This design was run with a modified .lib file in place of the original IHP SG13G2 PDK's. Gate delays, capacitances and power were changed (see the excerpt below), so these are not the results of the original IHP SG13G2. The PDK's .lef, .gds and wire RC files are unchanged.

[config.mk]
export PLATFORM = ihp-sg13g2
export DESIGN_NAME = pwm_capture
export DESIGN_NICKNAME = d
export VERILOG_FILES = /design/src/rtl/pwm_capture.sv
export SDC_FILE = /design/constraint.sdc
export NUM_CORES = 1
export LEC_CHECK = 0
export ABC_AREA = 1
export ABC_CLOCK_PERIOD_IN_PS = 1300
export BUFFER_PORTS_ARGS = -buffer_cell sg13g2_buf_1
export CAP_MARGIN = 30
export CORE_MARGIN = 30
export CORE_UTILIZATION = 53
export CTS_BUF_LIST = sg13g2_buf_8
export CTS_CLUSTER_SIZE = 8
export DETAILED_ROUTE_END_ITERATION = 7
export LIB_FILES = /design/modified/sg13g2_stdcell_typ_1p20V_25C.lib
export MAX_ROUTING_LAYER = Metal4
export PLACE_DENSITY = 0.78
export SYNTH_ARGS = -nofsm -noshare
export SYNTH_HDL_FRONTEND = slang
export SYNTH_SLANG_ARGS = --single-unit
export TNS_END_PERCENT = 100
[constraint.sdc]
create_clock -name clk -period 1.3 [get_ports clk]
set_input_delay 0.065 -clock clk [delete_from_list [all_inputs] [get_ports clk]]
set_output_delay 0.065 -clock clk [all_outputs]
set_load 0.01 [all_outputs]
[src/rtl/pwm_capture.sv]
// ---------------------------------------------------------------------------
// pwm_capture
//
// Measures an asynchronous PWM line in clk cycles. For every complete PWM
// cycle it reports the high time and the rise-to-rise period, with a
// one-cycle strobe. It raises a loss-of-signal flag when no edge arrives
// before the period counter saturates.
//
// Parameters:
//   CNT_W      width of the source PWM counter; measurements are CNT_W+1 bits
//
// Ports:
//   clk        system clock, rising edge
//   rst_n      asynchronous active-low reset
//   pwm_in     asynchronous PWM input (synchronized here)
//   high_time  high cycles of the last complete period
//   period     cycles between the last two rise events
//   meas_vld   one-cycle strobe: high_time/period updated this cycle
//   no_sig     level: no valid measurement since reset or last timeout
//
// Build option:
//   PWM_CAP_FILTER_EN  when defined, a 3-sample glitch filter follows the
//                      synchronizer. It rejects 1-2 cycle pulses and adds
//                      2 cycles of latency to every edge.
// ---------------------------------------------------------------------------
module pwm_capture #(
    parameter int CNT_W = 8
) (
    input  logic             clk,
    input  logic             rst_n,
    input  logic             pwm_in,
    output logic [CNT_W:0]   high_time,
    output logic [CNT_W:0]   period,
    output logic             meas_vld,
    output logic             no_sig
);

    localparam int MEAS_W = CNT_W + 1;
    localparam logic [MEAS_W-1:0] SAT = '1;

    localparam logic [1:0] IDLE = 2'd0;
    localparam logic [1:0] HIGH = 2'd1;
    localparam logic [1:0] LOW  = 2'd2;

    function automatic logic [MEAS_W-1:0] sat_inc(input logic [MEAS_W-1:0] v);
        return (v == SAT) ? v : v + 1'b1;
    endfunction

    logic              sync_p0;
    logic              sync_p1;
    logic              lvl;
    logic              lvl_prev;
    logic              rise;
    logic              fall;
    logic [1:0]        state;
    logic [MEAS_W-1:0] per_cnt;
    logic [MEAS_W-1:0] hi_cnt;
    logic [MEAS_W-1:0] hi_lat;
    logic              per_sat;

    // Stage p0/p1: two-flop synchronizer
    always_ff @(posedge clk or negedge rst_n) begin
        if (!rst_n) begin
            sync_p0 <= 1'b0;
            sync_p1 <= 1'b0;
        end else begin
            sync_p0 <= pwm_in;
            sync_p1 <= sync_p0;
        end
    end

`ifdef PWM_CAP_FILTER_EN
    // Stage p2/p3: glitch filter. The level follows the synchronized input
    // only once three consecutive samples agree. Taking the third sample
    // combinationally keeps the added delay at exactly 2 cycles.
    logic hist_p2;
    logic hist_p3;
    logic filt_q;

    always_ff @(posedge clk or negedge rst_n) begin
        if (!rst_n) begin
            hist_p2 <= 1'b0;
            hist_p3 <= 1'b0;
            filt_q  <= 1'b0;
        end else begin
            hist_p2 <= sync_p1;
            hist_p3 <= hist_p2;
            filt_q  <= lvl;
        end
    end

    assign lvl = ((sync_p1 == hist_p2) && (hist_p2 == hist_p3)) ? sync_p1 : filt_q;
`else
    assign lvl = sync_p1;
`endif

    // Edge detection against the previous level
    always_ff @(posedge clk or negedge rst_n) begin
        if (!rst_n) begin
            lvl_prev <= 1'b0;
        end else begin
            lvl_prev <= lvl;
        end
    end

    assign rise    = lvl & ~lvl_prev;
    assign fall    = ~lvl & lvl_prev;
    assign per_sat = (per_cnt == SAT);

    // Counters: a rise restarts both. The high counter only runs while in HIGH.
    always_ff @(posedge clk or negedge rst_n) begin
        if (!rst_n) begin
            per_cnt <= '0;
            hi_cnt  <= '0;
        end else if (rise) begin
            per_cnt <= MEAS_W'(1);
            hi_cnt  <= MEAS_W'(1);
        end else begin
            per_cnt <= sat_inc(per_cnt);
            if (state == HIGH) begin
                hi_cnt <= sat_inc(hi_cnt);
            end
        end
    end

    // Measurement FSM and output registers
    always_ff @(posedge clk or negedge rst_n) begin
        if (!rst_n) begin
            state     <= IDLE;
            hi_lat    <= '0;
            high_time <= '0;
            period    <= '0;
            meas_vld  <= 1'b0;
            no_sig    <= 1'b1;
        end else begin
            meas_vld <= 1'b0;
            unique case (state)
                IDLE: begin
                    // The period started here has no known start; never reported.
                    if (rise) begin
                        state <= HIGH;
                    end
                end
                HIGH: begin
                    if (fall) begin
                        hi_lat <= hi_cnt;
                        state  <= LOW;
                    end else if (per_sat) begin
                        state  <= IDLE;
                        no_sig <= 1'b1;
                    end
                end
                LOW: begin
                    if (rise) begin
                        state <= HIGH;
                        if (per_sat) begin
                            // Overlong period: treat as timeout plus a fresh start.
                            no_sig <= 1'b1;
                        end else begin
                            period    <= per_cnt;
                            high_time <= hi_lat;
                            meas_vld  <= 1'b1;
                            no_sig    <= 1'b0;
                        end
                    end else if (per_sat) begin
                        state  <= IDLE;
                        no_sig <= 1'b1;
                    end
                end
                default: begin
                    state <= IDLE;
                end
            endcase
        end
    end

endmodule

[ihp-sg13g2_excerpts/config.mk]
# Some lines of ihp-sg13g2/config.mk
# The design's config.mk overrides what is set with ?=.
export DONT_USE_CELLS += \
sg13g2_lgcp_1 \
sg13g2_sighold \
sg13g2_slgcp_1 \
sg13g2_dfrbp_2
export IO_PLACER_V ?= Metal2
export IO_PLACER_H ?= Metal3
export CORE_MARGIN ?= 17.5
export PLACE_DENSITY ?= 0.65
export MIN_ROUTING_LAYER    ?= Metal2
export MAX_ROUTING_LAYER    ?= Metal5
[ihp-sg13g2_excerpts/tech.lef]
# Some lines of ihp-sg13g2/lef/sg13g2_tech.lef
LAYER Metal1
  TYPE ROUTING ;
  DIRECTION HORIZONTAL ;
  PITCH 0.42 ;
  WIDTH 0.16 ;
END Metal1
LAYER Metal2
  TYPE ROUTING ;
  DIRECTION VERTICAL ;
  PITCH 0.48 ;
  WIDTH 0.20 ;
END Metal2
LAYER Metal3
  TYPE ROUTING ;
  DIRECTION HORIZONTAL ;
  PITCH 0.42 ;
  WIDTH 0.20 ;
END Metal3
LAYER Metal4
  TYPE ROUTING ;
  DIRECTION VERTICAL ;
  PITCH 0.48 ;
  WIDTH 0.20 ;
END Metal4
LAYER Metal5
  TYPE ROUTING ;
  DIRECTION HORIZONTAL ;
  PITCH 0.42 ;
  WIDTH 0.20 ;
END Metal5
# Some lines of ihp-sg13g2/lef/sg13g2_stdcell.lef
SITE CoreSite
  CLASS CORE ;
  SIZE 0.48 BY 3.78 ;
END CoreSite
[ihp-sg13g2_excerpts/setRC.tcl]
# Some lines of ihp-sg13g2/setRC.tcl
# Resistance in kohm and capacitance in pF, per um of wire. Final timing uses extracted values instead.
set_layer_rc -layer Metal2 -resistance 2.53519E-03 -capacitance 1.69121E-04
set_layer_rc -layer Metal3 -resistance 1.54329E-03 -capacitance 1.82832E-04
set_layer_rc -layer Metal4 -resistance 6.31424E-04 -capacitance 1.66454E-04
set_layer_rc -layer Metal5 -resistance 6.84051E-04 -capacitance 8.57431E-05
set_wire_rc -signal -resistance 2.07259E-03 -capacitance 1.73072E-04
set_wire_rc -clock -resistance 2.48603E-03 -capacitance 1.44812E-04
[ihp-sg13g2_excerpts/modified/cells.lib]
/* modified .lib: these are not the original PDK's values */
/* Excerpt of the modified library that the flow read. It holds, for a selection of cell families,
   the type with the most total area after synthesis (run 1). It also covers part of the worst setup
   path after layout (run 1). Some of that path's arcs have their delay table, with only the index
   points near the path's slews and loads. Further tables are examples, with their first few index
   points only. Other cells, attributes and tables are omitted. */
/* /design/modified/sg13g2_stdcell_typ_1p20V_25C.lib (modified) */
library (sg13g2_stdcell_typ_1p20V_25C) {
  delay_model : table_lookup;
  capacitive_load_unit (1,pf);
  leakage_power_unit : "1pW";
  time_unit : "1ns";
  voltage_unit : "1V";
  nom_voltage : 1.2;
  power_lut_template (POWER_7x7ds1) {
    variable_1 : input_transition_time;
    variable_2 : total_output_net_capacitance;
  }
  lu_table_template (TIMING_DELAY_7x7ds1) {
    variable_1 : input_net_transition;
    variable_2 : total_output_net_capacitance;
  }
  power_lut_template (passive_POWER_7x1ds1) {
    variable_1 : input_transition_time;
  }
  cell (sg13g2_a21oi_1) {
    area : 9.072;
    cell_leakage_power : 130.504;
    pin (Y) {
      direction : "output";
      function : "!((A1*A2)+B1)";
      timing () {
        related_pin : "A1";
        timing_sense : negative_unate;
        timing_type : combinational;
        cell_rise (TIMING_DELAY_7x7ds1) {
          index_1 ("0.0186, 0.0966");
          index_2 ("0.001, 0.0234");
          values ( \
            "0.0464411, 0.176916", \
            "0.0719213, 0.20905" \
          );
        }
      }
    }
    pin (A1) {
      direction : "input";
      capacitance : 0.00298378;
    }
    pin (A2) {
      direction : "input";
      capacitance : 0.003019;
    }
    pin (B1) {
      direction : "input";
      capacitance : 0.00284951;
    }
  }
  cell (sg13g2_and3_1) {
    area : 12.7008;
    cell_leakage_power : 300.657;
    pin (X) {
      direction : "output";
      function : "(A*B*C)";
      timing () {
        related_pin : "A";
        timing_sense : positive_unate;
        timing_type : combinational;
        cell_rise (TIMING_DELAY_7x7ds1) {
          index_1 ("0.0186, 0.0966, 0.174");
          index_2 ("0.001, 0.0234");
          values ( \
            "0.0970924, 0.178749", \
            "0.131436, 0.213643", \
            "0.156437, 0.240302" \
          );
        }
      }
    }
    pin (A) {
      direction : "input";
      capacitance : 0.00174965;
    }
    pin (B) {
      direction : "input";
      capacitance : 0.00173494;
    }
    pin (C) {
      direction : "input";
      capacitance : 0.00174051;
    }
  }
  cell (sg13g2_buf_1) {
    area : 7.2576;
    cell_leakage_power : 144.515;
    pin (X) {
      direction : "output";
      function : "A";
    }
    pin (A) {
      direction : "input";
      capacitance : 0.00201442;
    }
  }
  cell (sg13g2_buf_2) {
    area : 9.072;
    pin (X) {
      direction : "output";
      function : "A";
      timing () {
        related_pin : "A";
        timing_sense : positive_unate;
        timing_type : combinational;
        cell_rise (TIMING_DELAY_7x7ds1) {
          index_1 ("0.0186, 0.0966, 0.174, 0.3294");
          index_2 ("0.001, 0.0468, 0.078");
          values ( \
            "0.0504615, 0.113582, 0.15297", \
            "0.0841576, 0.148251, 0.187596", \
            "0.10596, 0.171386, 0.210792", \
            "0.137513, 0.206745, 0.245509" \
          );
        }
      }
    }
    pin (A) {
      direction : "input";
      capacitance : 0.00233114;
    }
  }
  cell (sg13g2_dfrbpq_1) {
    area : 48.9888;
    cell_leakage_power : 709.617;
    pin (Q) {
      direction : "output";
      function : "IQ";
    }
    pin (CLK) {
      direction : "input";
      capacitance : 0.0026035;
      internal_power () {
        rise_power (passive_POWER_7x1ds1) {
          index_1 ("0.0186, 0.0966");
          values ( \
            "0.00972118, 0.00938124" \
          );
        }
      }
    }
    pin (D) {
      direction : "input";
      capacitance : 0.00133444;
    }
    pin (RESET_B) {
      direction : "input";
      capacitance : 0.00478146;
    }
    ff (IQ,IQN) {
      clear : "RESET_B'";
      clocked_on : "CLK";
      next_state : "D";
    }
  }
  cell (sg13g2_dfrbpq_2) {
    area : 50.8032;
    pin (Q) {
      direction : "output";
      function : "IQ";
      timing () {
        related_pin : "CLK";
        timing_sense : non_unate;
        timing_type : rising_edge;
        cell_rise (TIMING_DELAY_7x7ds1) {
          index_1 ("0.0186, 0.0966, 0.174");
          index_2 ("0.001, 0.0468, 0.078");
          values ( \
            "0.221072, 0.315803, 0.373301", \
            "0.270637, 0.365356, 0.422811", \
            "0.304544, 0.399242, 0.456642" \
          );
        }
      }
    }
    pin (CLK) {
      direction : "input";
      capacitance : 0.00261232;
    }
    pin (D) {
      direction : "input";
      capacitance : 0.00133788;
    }
    pin (RESET_B) {
      direction : "input";
      capacitance : 0.00482288;
    }
    ff (IQ,IQN) {
      clear : "RESET_B'";
      clocked_on : "CLK";
      next_state : "D";
    }
  }
  cell (sg13g2_inv_1) {
    area : 5.4432;
    cell_leakage_power : 131.047;
    pin (Y) {
      direction : "output";
      function : "!(A)";
      internal_power () {
        related_pin : "A";
        rise_power (POWER_7x7ds1) {
          index_1 ("0.0186, 0.0966, 0.174");
          index_2 ("0.001, 0.0234, 0.039");
          values ( \
            "0.00173094, 0.00222588, 0.00221908", \
            "0.00173043, 0.00195037, 0.00203776", \
            "0.0019396, 0.00188687, 0.00193966" \
          );
        }
      }
    }
    pin (A) {
      direction : "input";
      capacitance : 0.00260938;
    }
  }
  cell (sg13g2_inv_2) {
    area : 7.2576;
    pin (Y) {
      direction : "output";
      function : "!(A)";
      timing () {
        related_pin : "A";
        timing_sense : negative_unate;
        timing_type : combinational;
        cell_fall (TIMING_DELAY_7x7ds1) {
          index_1 ("0.0186, 0.0966, 0.174, 0.3294");
          index_2 ("0.001, 0.0468");
          values ( \
            "0.0162646, 0.0673669", \
            "0.032165, 0.110214", \
            "0.0403845, 0.142119", \
            "0.0506968, 0.189763" \
          );
        }
      }
    }
    pin (A) {
      direction : "input";
      capacitance : 0.00516414;
    }
  }
  cell (sg13g2_mux2_1) {
    area : 18.144;
    cell_leakage_power : 344.875;
    pin (X) {
      direction : "output";
      function : "(!S*A0)+(S*A1)";
      timing () {
        related_pin : "A0";
        timing_sense : positive_unate;
        timing_type : combinational;
        cell_rise (TIMING_DELAY_7x7ds1) {
          index_1 ("0.0186, 0.0966, 0.174");
          index_2 ("0.001, 0.0234");
          values ( \
            "0.131419, 0.248891", \
            "0.190493, 0.30852", \
            "0.230693, 0.350205" \
          );
        }
      }
    }
    pin (A0) {
      direction : "input";
      capacitance : 0.00264152;
    }
    pin (A1) {
      direction : "input";
      capacitance : 0.00274038;
    }
    pin (S) {
      direction : "input";
      capacitance : 0.00479779;
    }
  }
  cell (sg13g2_nand2_1) {
    area : 7.2576;
    cell_leakage_power : 120.243;
    pin (Y) {
      direction : "output";
      function : "!(A*B)";
      timing () {
        related_pin : "A";
        timing_sense : negative_unate;
        timing_type : combinational;
        cell_rise (TIMING_DELAY_7x7ds1) {
          index_1 ("0.0186, 0.0966");
          index_2 ("0.001, 0.0234");
          values ( \
            "0.034077, 0.13029", \
            "0.0655584, 0.194269" \
          );
        }
      }
    }
    pin (A) {
      direction : "input";
      capacitance : 0.00294365;
    }
    pin (B) {
      direction : "input";
      capacitance : 0.00303768;
    }
  }
  cell (sg13g2_nor2_1) {
    area : 7.2576;
    cell_leakage_power : 107.801;
    pin (Y) {
      direction : "output";
      function : "!(A+B)";
      internal_power () {
        related_pin : "B";
        rise_power (POWER_7x7ds1) {
          index_1 ("0.0186, 0.0966");
          index_2 ("0.001, 0.0234");
          values ( \
            "0.00294143, 0.0034916", \
            "0.00283158, 0.00315806" \
          );
        }
      }
    }
    pin (A) {
      direction : "input";
      capacitance : 0.00252376;
    }
    pin (B) {
      direction : "input";
      capacitance : 0.00242282;
    }
  }
  cell (sg13g2_nor3_2) {
    area : 16.3296;
    pin (Y) {
      direction : "output";
      function : "!(A+B+C)";
      timing () {
        related_pin : "A";
        timing_sense : negative_unate;
        timing_type : combinational;
        cell_rise (TIMING_DELAY_7x7ds1) {
          index_1 ("0.0186, 0.0966, 0.174");
          index_2 ("0.001, 0.0468");
          values ( \
            "0.0656312, 0.258042", \
            "0.089197, 0.283759", \
            "0.103188, 0.304192" \
          );
        }
      }
    }
    pin (A) {
      direction : "input";
      capacitance : 0.00478054;
    }
    pin (B) {
      direction : "input";
      capacitance : 0.00477399;
    }
    pin (C) {
      direction : "input";
      capacitance : 0.00462464;
    }
  }
  cell (sg13g2_o21ai_1) {
    area : 9.072;
    cell_leakage_power : 163.366;
    pin (Y) {
      direction : "output";
      function : "!((A1+A2)*B1)";
      timing () {
        related_pin : "A1";
        timing_sense : negative_unate;
        timing_type : combinational;
        cell_rise (TIMING_DELAY_7x7ds1) {
          index_1 ("0.0186, 0.0966");
          index_2 ("0.001, 0.0234");
          values ( \
            "0.062831, 0.210209", \
            "0.0896274, 0.24067" \
          );
        }
      }
    }
    pin (A1) {
      direction : "input";
      capacitance : 0.00343898;
    }
    pin (A2) {
      direction : "input";
      capacitance : 0.00340741;
    }
    pin (B1) {
      direction : "input";
      capacitance : 0.00327382;
    }
  }
  cell (sg13g2_xor2_1) {
    area : 14.5152;
    cell_leakage_power : 219.932;
    pin (X) {
      direction : "output";
      function : "(A^B)";
      timing () {
        related_pin : "A";
        timing_sense : non_unate;
        timing_type : combinational;
        cell_rise (TIMING_DELAY_7x7ds1) {
          index_1 ("0.0186, 0.0966");
          index_2 ("0.001, 0.0234");
          values ( \
            "0.0610752, 0.198294", \
            "0.0908332, 0.232718" \
          );
        }
      }
    }
    pin (A) {
      direction : "input";
      capacitance : 0.00413659;
    }
    pin (B) {
      direction : "input";
      capacitance : 0.00369764;
    }
  }
}
The following results are with the modified .lib, not the original.
# Cells and area after synthesis (run 1), for the excerpt's cell types

Instances and area:

| cell                         | count | area (µm²) |
|---|---|---|
| dfrbpq_1                     | 52    | 2547.4 |
| nor2_1                       | 68    | 493.5 |
| inv_1                        | 45    | 244.9 |
| a21oi_1                      | 10    | 90.7 |
| o21ai_1                      | 7     | 63.5 |
| mux2_1                       | 3     | 54.4 |
| buf_1                        | 6     | 43.5 |
| nand2_1                      | 5     | 36.3 |
| xor2_1                       | 2     | 29.0 |
| nor3_2                       | 1     | 16.3 |
| and3_1                       | 1     | 12.7 |
| types not in the excerpt (9) | 47    | 488.0 |
| total                        | 247   | 4120.5 |

# Cell delays on the worst setup path of the routed design (run 1)

With extracted wires. A load is pins plus wire; the timer also models wire resistance, so a delay can differ from the table's value at that load.

Path kind: reg2reg
Clock arrival at the launching flip-flop: 0.1470 ns

Arc by arc:

| cell     | arc    | edges      | input wire delay (ns) | slew at the input (ns) | fanout | load (pF) | arc delay (ns) | arrival at the output (ns) |
|---|---|---|---|---|---|---|---|---|
| dfrbpq_2 | CLK->Q | rise->rise | 0.0000                | 0.0254                 | 3      | 0.0137    | 0.2516         | 0.3986 |
| inv_2    | A->Y   | rise->fall | 0.0001                | 0.0544                 | 1      | 0.0060    | 0.0305         | 0.4292 |
| nor3_2   | A->Y   | fall->rise | 0.0001                | 0.0198                 | 2      | 0.0097    | 0.1027         | 0.5320 |
| inv_2    | A->Y   | rise->fall | 0.0001                | 0.0901                 | 2      | 0.0123    | 0.0494         | 0.5815 |
| nor4_2   | C->Y   | fall->rise | 0.0002                | 0.0338                 | 2      | 0.0087    | 0.1340         | 0.7156 |
| inv_2    | A->Y   | rise->fall | 0.0000                | 0.1247                 | 3      | 0.0140    | 0.0596         | 0.7753 |
| nor4_2   | D->Y   | fall->rise | 0.0001                | 0.0414                 | 3      | 0.0123    | 0.1298         | 0.9052 |
| buf_2    | A->X   | rise->rise | 0.0001                | 0.1514                 | 4      | 0.0164    | 0.1214         | 1.0267 |
| buf_2    | A->X   | rise->rise | 0.0002                | 0.0431                 | 6      | 0.0256    | 0.0950         | 1.1218 |
| nor3_1   | C->Y   | rise->fall | 0.0001                | 0.0559                 | 1      | 0.0081    | 0.0510         | 1.1729 |
| nor2_1   | A->Y   | fall->rise | 0.0001                | 0.0532                 | 1      | 0.0018    | 0.0541         | 1.2271 |

Data arrival time: 1.2271 ns
Data required time: 1.2934 ns
Path slack: 0.0663 ns

The following results are with the modified .lib, not the original.
==> results of run 1 <==
cell families (layout without fill, tap and decap cells):
family,Yosys count,count (layout),synth area share (%)
buffers and inverters,52,120,7.35
flip-flops,52,52,61.8
multiplexers,3,3,1.32
AO/OA/AOI/OAI,24,24,5.86
AND/OR/NAND/NOR,113,113,22.6
XOR/XNOR,3,3,1.06
worst max-delay path: cells and delay by family, from the launching register on:
family	cells	cell delay, ns
AND/OR/NAND/NOR	5	0.46
buffers and inverters	5	0.35
flip-flops	1	0.25
flip-flops by register name, summed over array words and instances, names as in the netlist, 2 cells and up:
register / flops
hi_cnt: 9
hi_lat: 9
high_time: 9
per_cnt: 9
period: 9
state: 2
synthesized netlist by cell type (all sizes together):
cell type / n
nand3: 1
mux2: 3
inv: 45
o21ai: 7
nor4: 2
nor3: 31
a21oi: 10
nor2: 69
dfrbpq: 52
a21o: 6
nor2b: 4
and3: 1
xnor2: 1
a22oi: 1
xor2: 2
buf: 7
nand2: 5
metrics by stage:
stage                     instance area [um2]  std cells  util, %  total power, W
after detailed placement                 4440        290     58.1         0.00336
after CTS                                4720        308     61.9         0.00425
after floorplan                          4120        247        -         0.00303
after global routing                     4810        315     63.0         0.00445
final                                    4810        315     63.0         0.00423
after global placement                   4440        290     58.1         0.00333
area by class of cell:
| class | count | area [um2] |
|---|---|---|
| Clock buffer | 9 | 212 |
| Fill cell | 377 | 2830 |
| Clock inverter | 4 | 21.8 |
| Timing Repair Buffer | 62 | 479 |
| Sequential cell | 52 | 2550 |
| Multi-Input combinational cell | 143 | 1290 |
| Inverter | 45 | 252 |
per-layer routing:
layer | vias up | track usage (%) | routed length (um)
Metal1 | 948 | - | -
Metal2 | 746 | 10.7 | 3560
Metal3 | 33 | 6.13 | 2690
Metal4 | 0 | 0.0413 | 152
Metal5 | - | - | 0
power by group through the flow:
stage                     clock [W]  sequential (W)  combinational [W]
after floorplan                   0         0.00263           0.000399
after CTS                  0.000882         0.00258           0.000785
final                      0.000862         0.00258           0.000785
after global placement            0         0.00258           0.000747
after global routing       0.000938         0.00262           0.000891
after detailed placement          0         0.00259           0.000771
worst max path at each step:
stage	from	to	slack, ns	cells past startpoint
finish	per_cnt[2]$_DFFE_PN0P_	period[1]$_DFFE_PN0P_	0.07	10
global route	per_cnt[1]$_DFFE_PN0P_	period[0]$_DFFE_PN0P_	-0.02	10
CTS	per_cnt[1]$_DFFE_PN0P_	state[0]$_DFFE_PN0P_	0.01	11
detailed placement	per_cnt[1]$_DFFE_PN0P_	high_time[5]$_DFFE_PN0P_	-0.02	10
global placement	per_cnt[1]$_DFFE_PN0P_	high_time[7]$_DFFE_PN0P_	0.07	10
floorplan	per_cnt[0]$_DFFE_PN0P_	high_time[5]$_DFFE_PN0P_	0.05	10
repair_timing:
item | 4_1_cts | 5_1_grt
hold buffers | 1 | 0
pin swaps | 1 | 5
endpoints found under the hold margin | 1 | 0
resized for setup | 4 | 10
endpoints found under the setup margin | 13 | 35
setup buffers | 4 | 7
==> run_results.csv, run 1 <==
group,metric,value,unit
status,outcome,"finished clean",
timing,rsz0062_at_grt,"true",
synth,synth_nets,250,
final_layout,nNetsFinal,316,
critical_path,cp_max_fo,6,
die,start_util,54.0,%
synth,synth_top_area_share,61.8,%
critical_path,cp-start-kind,"flop",
critical_path,cpMostUsedCell,"inv_2",
die,die_area,22000,um2
power_and_ir_drop,leakage,354,nW
final_layout,final_common_cell,"nor2_1",
die,rows,23,
synth,ys_warn_count,1,
final_layout,area_delta_synth_final,16.7,%
critical_path,r2r_setup_slack,0.07,ns
critical_path,rr_worst_depth,10,
synth,synthesis.area,4120,um2
timing,finalWorstSetupSlack,0.0663,ns
synth,syn_avg_cell_area,16.7,um2
power_and_ir_drop,clock_power_share,20.4,%
power_and_ir_drop,vdd_drop_max,5.10,mV
critical_path,slowest_delay,0.25,ns
timing,hold_viol,0,
route,first_iter_violations,109,
timing,period_share,94.9,%
placed_design,dpl.hpwl,4.82,mm
timing,max-slew-margin-rel,91.2,%
critical_path,cp.required,1.29,ns
timing,drv_fanout,0,
critical_path,reg2reg_to,"period[1]$_DFFE_PN0P_",
synth,synthTopCellsByArea,"dfrbpq_1 62%, nor2_1 12%, nor3_1 6.6%",
route,dr.pass1.iters,4,
critical_path,path_cells,"inv_2, nor3_2, inv_2, nor4_2, inv_2, nor4_2, buf_2, buf_2, nor3_1, nor2_1",
synth,netlist_instances,247,
power_and_ir_drop,swShare,21.3,%
timing,fmax,811,MHz
global_routing,grt_max_degree,9,
synth,yosysSeqAreaShare,61.8,%
placed_design,dp_slack,-0.0222,ns
route,drc,0,
power_and_ir_drop,p_sw,0.000899,W
critical_path,cp_slowest_cell,"dfrbpq_2",
timing,finalSetupViolations,0,
timing,drv_slew,0,
cts,cts_max_path_buffers,2,
cts,cts.sinks,52,
final_layout,drive_gt1_share,9.84,%
timing,worstMarginPinSlew,0.221,ns
power_and_ir_drop,power.internal,0.00333,W
route,vias,1727,
cts,cts_tree,"done",
placed_design,gp_congestion,0.578,
global_routing,grt-ovfl-total,0,
timing,fin_worst_skew,0.00224,ns
route,drt-total-wl,6.40,mm
die,core,7640,um2
synth,yosys.area.top_type,"dfrbpq_1",
critical_path,r2r-start,"per_cnt[2]$_DFFE_PN0P_",
die,io_pins,23,
worst_hold_path,hold_class,"input pin to asynchronous set/reset pin",
power_and_ir_drop,combinationalPowerShare,18.6,%
route,wl_per_cell,20.3,um
cts,clkTransAtPathRegs,0.03,ns
critical_path,end_kind,"flop",
critical_path,arrival,1.23,ns
power_and_ir_drop,pwr_density_cell,880,nW/um2
timing,fin_tns_setup,0,ns
route,routed_via_density,5.48,
global_routing,antenna_found_initial,0,
synth,yosys_register_bits,52,
cts,htree_levels,3,
cts,cts_buffers,9,
power_and_ir_drop,p_seq_share,61.1,%
die,die_h,148,um
final_layout,final_cell_mix,"68 x nor2_1, 53 x buf_1, 50 x dfrbpq_1",
die,n_tap_cell,0,
synth,yosysUniqueCellTypes,20,
critical_path,crit_type,"flop to flop",
global_routing,grt_pass1_vias,1796,
global_routing,grt_pass1_wl,10.2,mm
run,maxCapViolations,0,
die,die_x,148,um
cts,clock_latency,0.15,ns
placed_design,portBuffers,22,
global_routing,track_usage,5.68,%
final_layout,diodes,0,
timing,min_period,1.23,ns
cts,cts_root_buf,"buf_8",
route,ant_nets,0,
timing,fin_hold_ws,0.228,ns
No activity file was read; power rests on OpenSTA's default activity.
==> run 2: changes to the inputs <==
ABC_CLOCK_PERIOD_IN_PS = 1330   (was 1300)
CORE_UTILIZATION = 59   (was 53)
PLACE_DENSITY = 0.83   (was 0.78)
clock period = 1.33 ns   (was 1.3 ns; I/O delays follow)
The following results are with the modified .lib, not the original.
==> run_results.csv, run 2 (same netlist as run 1, synthesis figures left out) <==
group,metric,value,unit
status,outcome,"finished clean",
placed_design,placed_cells,289,
critical_path,cp_top_family,"simple AND/OR/NAND/NOR gates",
timing,worstMarginPinSlew,0.224,ns
power_and_ir_drop,power.internal,0.00325,W
cts,clock_latency,0.15,ns
timing,finalSetupViolations,0,
timing,fmax,764,MHz
critical_path,slowest_delay,0.24,ns
power_and_ir_drop,swShare,21.7,%
route,wl_per_cell,21.1,um
route,routed_via_density,5.59,
route,drc,0,
final_layout,final_cells,311,
power_and_ir_drop,combinationalPowerShare,18.2,%
die,die_area,20600,um2
cts,cts.sinks,52,
power_and_ir_drop,leakage,278,nW
critical_path,crit_type,"flop to flop",
critical_path,crit_buf_inv,5,
timing,fin_tns_setup,0,ns
timing,min_period,1.31,ns
placed_design,gp_congestion,0.594,
final_layout,final_cell_mix,"65 x nor2_1, 49 x dfrbpq_1, 49 x buf_1",
power_and_ir_drop,clock_power_share,20.6,%
cts,cts_buffers,9,
cts,htree_levels,3,
cts,cts_tree,"done",
route,dr_wl_metal4,254,um
final_layout,diodes,0,
route,highest_layer,"Metal4",
route,first_iter_violations,125,
global_routing,antenna_found_initial,0,
global_routing,grt_max_degree,9,
timing,max-slew-margin-rel,91.1,%
timing,hold_viol,0,
critical_path,arrival,1.30,ns
critical_path,end_kind,"flop",
global_routing,track_usage,6.15,%
critical_path,cp_max_fo,7,
die,rows,22,
die,n_tap_cell,0,
worst_hold_path,hold_class,"flop to flop",
cts,cts_root_buf,"buf_8",
global_routing,grt-ovfl-total,0,
critical_path,cp_slowest_cell,"dfrbpq_2",
final_layout,final_common_cell,"nor2_1",
timing,drv_slew,0,
final_layout,area_delta_synth_final,15.9,%
route,wl_metal3,2.73,mm
timing,rsz0062_at_grt,"true",
power_and_ir_drop,p_sw,0.000903,W
final_layout,seq_area,2550,um2
route,dr.pass1.iters,4,
run,maxCapViolations,0,
power_and_ir_drop,vdd_drop_max,6.07,mV
critical_path,cp.required,1.32,ns
final_layout,nFillCells,302,
final_layout,drive_gt1_share,9.65,%
final_layout,multi_input_area,1280,um2
route,metal2Wirelength,3.57,mm
cts,cts_max_path_buffers,2,
power_and_ir_drop,power.total,0.00416,W
placed_design,dpl.hpwl,4.88,mm
timing,fin_hold_ws,0.258,ns
placed_design,portBuffers,22,
final_layout,utilization,69.2,%
route,vias,1740,
critical_path,cp-start-kind,"flop",
timing,fin_worst_skew,0.00416,ns
cts,clkTransAtPathRegs,0.03,ns
critical_path,path_cells,"inv_1, nor3_2, inv_2, nor4_2, inv_2, nor4_2, buf_1, nor2_2, buf_2, nor2_1, nor2_1",
global_routing,grt_pass1_vias,1735,
timing,drv_fanout,0,
final_layout,nNetsFinal,312,
die,core,6910,um2
route,ant_nets,0,
global_routing,grt_pass1_wl,10.2,mm
timing,period_share,98.4,%
power_and_ir_drop,pwr_density_cell,871,nW/um2
die,start_util,59.7,%
die,io_pins,23,
die,die_x,144,um
route,drt-total-wl,6.56,mm
power_and_ir_drop,p_seq_share,61.2,%
die,die_h,144,um
run 2: cell count changes in the layout (fill, tap and decap cells not counted), sizes merged:
cell	before	now
buf	70	66
run 2: path summary, 6_finish.rpt:
path / slack, ns / from / depth (start not counted) / end
max in group asynchronous: 0.76 / rst_n / 3 / per_cnt[1]$_DFFE_PN0P_
hold reg to reg: 0.26 / sync_p0$_DFF_PN0_ / 0 / lvl$_DFF_PN0_
hold / removal: 0.26 / sync_p0$_DFF_PN0_ / 0 / lvl$_DFF_PN0_
setup / recovery: 0.02 / per_cnt[0]$_DFFE_PN0P_ / 11 / period[2]$_DFFE_PN0P_
min in group asynchronous: 0.33 / rst_n / 2 / hi_lat[8]$_DFFE_PN0P_
setup reg to reg: 0.02 / per_cnt[0]$_DFFE_PN0P_ / 11 / period[2]$_DFFE_PN0P_
run 2: power groups by stage:
stage | Clock, W | Sequential, W | Combinational [W]
finish | 0.000858 | 0.00254 | 0.000756
CTS | 0.000872 | 0.00254 | 0.000755
global route | 0.000919 | 0.00258 | 0.000861
global placement | 0 | 0.00252 | 0.000715
floorplan | 0 | 0.00257 | 0.000390
detailed placement | 0 | 0.00255 | 0.000743
run 2: layout make-up:
cell class	count	area share, %
clock inverter	4	0.456
timing repair buffer	58	9.54
sequential	52	53.5
clock buffer	9	4.45
inverter	45	5.21
multi-input combinational	143	26.9
run 2: metal layers:
metal	GRT usage, %	up-vias
Metal1	-	939
Metal2	11.5	745
Metal3	6.66	56
Metal4	0.0910	0
Metal5	-	-
run 2: what timing repair did:
item,in CTS,in global routing
resized for setup,0,15
hold buffers,1,0
setup endpoints to repair,0,25
setup buffers,0,9
hold endpoints to repair,1,0
run 2: per-stage QoR:
step	area, um2	setup WS, ns
2_1_floorplan	4120	0.0787
3_3_place_gp	4430	0.113
3_5_place_dp	4430	0.0287
4_1_cts	4680	0.00750
5_1_grt	4780	-0.0307
6_report	4780	0.0206
==> run 3: changes to the inputs <==
ABC_AREA = default   (was 1)
The following results are with the modified .lib, not the original.
==> run_results.csv, run 3 <==
group,metric,value,unit
status,outcome,"finished clean",
timing,hold_viol,0,
placed_design,dpl.hpwl,4.85,mm
run,maxCapViolations,0,
placed_design,portBuffers,22,
critical_path,r2r-start,"per_cnt[3]$_DFFE_PN0P_",
route,wl_metal3,2.80,mm
critical_path,path_cells,"and4_1, nand3_1, buf_2, nand2_2, buf_8, buf_8, mux2_1",
final_layout,final_common_cell,"buf_1",
global_routing,grt-ovfl-total,0,
critical_path,crit_start,"per_cnt[3]$_DFFE_PN0P_",
cts,cts_tree,"done",
critical_path,end_kind,"flop",
die,die_area,20800,um2
power_and_ir_drop,pwr_density_cell,825,nW/um2
synth,yosys_register_bits,52,
critical_path,cp_slowest_cell,"mux2_1",
final_layout,drive_gt1_share,9.78,%
cts,cts_buffers,9,
die,die_x,144,um
timing,drv_fanout,0,
cts,clock_latency,0.15,ns
cts,cts_max_path_buffers,2,
cts,htree_levels,3,
synth,yosysUniqueCellTypes,29,
synth,synth_top_flop_cell,"dfrbpq_1",
die,rows,22,
critical_path,cpMostUsedCell,"buf_8",
timing,drv_slew,0,
final_layout,area_delta_synth_final,16.5,%
power_and_ir_drop,leakage,271,nW
synth,syn_avg_cell_area,20.8,um2
critical_path,r2r_setup_slack,0.04,ns
critical_path,cp_top_family,"simple AND/OR/NAND/NOR gates",
critical_path,cp-start-kind,"flop",
placed_design,placed_cells,252,
timing,worstMarginPinSlew,0.256,ns
cts,cts_root_buf,"buf_8",
synth,synthesis.area,4180,um2
final_layout,nFillCells,307,
die,core,6950,um2
timing,finalSetupViolations,0,
timing,fmax,776,MHz
synth,yosysMostFrequentCell,"dfrbpq_1",
critical_path,crit_type,"flop to flop",
timing,max-slew-margin-rel,89.8,%
critical_path,crit_buf_inv,3,
critical_path,cp_max_fo,5,
timing,min_period,1.29,ns
critical_path,rr_worst_depth,7,
placed_design,gp_congestion,0.593,
route,vias,1678,
synth,ys_warn_count,1,
synth,synth_nets,204,
route,wl_per_cell,23.3,um
global_routing,grt_pass1_wl,10.3,mm
route,metal2Wirelength,3.39,mm
global_routing,grt_pass1_vias,1735,
die,n_tap_cell,0,
critical_path,slowest_delay,0.26,ns
global_routing,grt_max_degree,9,
route,drc,0,
final_layout,final_cells,276,
cts,cts.sinks,52,
cts,clkTransAtPathRegs,0.03,ns
synth,netlist_instances,201,
synth,synth_top_area_share,61.0,%
synth,yosys.area.top_type,"dfrbpq_1",
route,dr_wl_metal4,250,um
die,die_h,144,um
critical_path,arrival,1.27,ns
global_routing,track_usage,5.90,%
critical_path,cp.required,1.31,ns
final_layout,nNetsFinal,274,
placed_design,dp_slack,-0.0391,ns
critical_path,reg2reg_to,"high_time[3]$_DFFE_PN0P_",
route,first_iter_violations,117,
synth,synthTopCellsByArea,"dfrbpq_1 61%, mux2_1 9.6%, a21oi_1 5.2%",
final_layout,utilization,70.1,%
timing,fin_worst_skew,0.00253,ns
global_routing,antenna_found_initial,0,
worst_hold_path,hold_class,"input pin to asynchronous set/reset pin",
power_and_ir_drop,vdd_drop_max,7.18,mV
synth,synth_commonest_cells,"52 x dfrbpq_1, 24 x a21oi_1, 22 x mux2_1",
timing,finalWorstSetupSlack,0.0406,ns
timing,period_share,96.9,%
route,drt-total-wl,6.44,mm
route,dr.pass1.iters,4,
synth,yosysSeqAreaShare,61.0,%
die,io_pins,23,
die,start_util,60.2,%
route,ant_nets,0,
route,routed_via_density,6.08,
final_layout,diodes,0,
final_layout,final_cell_mix,"59 x buf_1, 49 x dfrbpq_1, 24 x a21oi_1",
## run 3: cell count changes after synthesis, sizes merged, moves of 4 or more
cell / delta
inv: -32
and4: +5
a21o: -5
nand4: +6
mux2: +19
nand3: +8
a21oi: +14
and2: +7
nand3b: +4
nor2: -60
nor3: -23
## run 3: cells by family (layout without fill, tap and decap cells)
group,Yosys count,after routing,share of synthesized area (%)
AO/OA/AOI/OAI,37,37,8.47
flip-flops,52,52,61.0
multiplexers,22,22,9.55
buffers and inverters,22,97,4.86
XOR/XNOR,1,1,0.347
AND/OR/NAND/NOR,67,67,15.8
## run 3: final cells by class
class	count	area, um2	area share [%]
clock inverter	7	38.1	0.783
clock buffer	9	212	4.36
timing repair buffer	68	561	11.5
inverter	13	70.8	1.45
multi-input combinational	127	1430	29.4
sequential	52	2550	52.5
## run 3: how the worst max path moves through the flow
| stage | to | slack [ns] | cells past startpoint |
|---|---|---|---|
| after global placement | high_time[7]$_DFFE_PN0P_ | 0.03 | 5 |
| final | high_time[3]$_DFFE_PN0P_ | 0.04 | 7 |
| after detailed placement | high_time[8]$_DFFE_PN0P_ | -0.04 | 5 |
| after global routing | high_time[3]$_DFFE_PN0P_ | -0.05 | 7 |
| after CTS | period[0]$_DFFE_PN0P_ | 0.009 | 5 |
| after floorplan | high_time[0]$_DFFE_PN0P_ | 0.0004 | 7 |
## run 3: report_power, final
part / internal, W / total (W) / switching [W]
Combinational: 0.000405 / 0.000745 / 0.000339
Sequential: 0.00228 / 0.00240 / 0.000118
Clock: 0.000516 / 0.000870 / 0.000353
## run 3: timing repair
action	in CTS	in global routing
hold endpoints to repair	1	0
setup buffers	0	7
setup endpoints to repair	9	18
hold buffers	1	0
resized for setup	2	7
pin swaps	1	4
## run 3: routing by layer
metal,global-route usage (%),vias to the layer above,share of wire (%)
Metal5,-,-,0
Metal4,0,0,3.9
Metal3,6.88,37,44
Metal2,10.5,741,53
Metal1,-,900,-
## run 3: per-stage QoR
stage	total power, W	cell area (um2)	hold slack, ns	setup TNS (ns)
finish	0.00402	4870	0.245	0
global placement	0.00310	4490	0.157	0
CTS	0.00402	4760	0.252	0
floorplan	0.00287	4180	0.109	0
detailed placement	0.00313	4490	0.158	-0.156
global route	0.00420	4870	0.265	-0.369
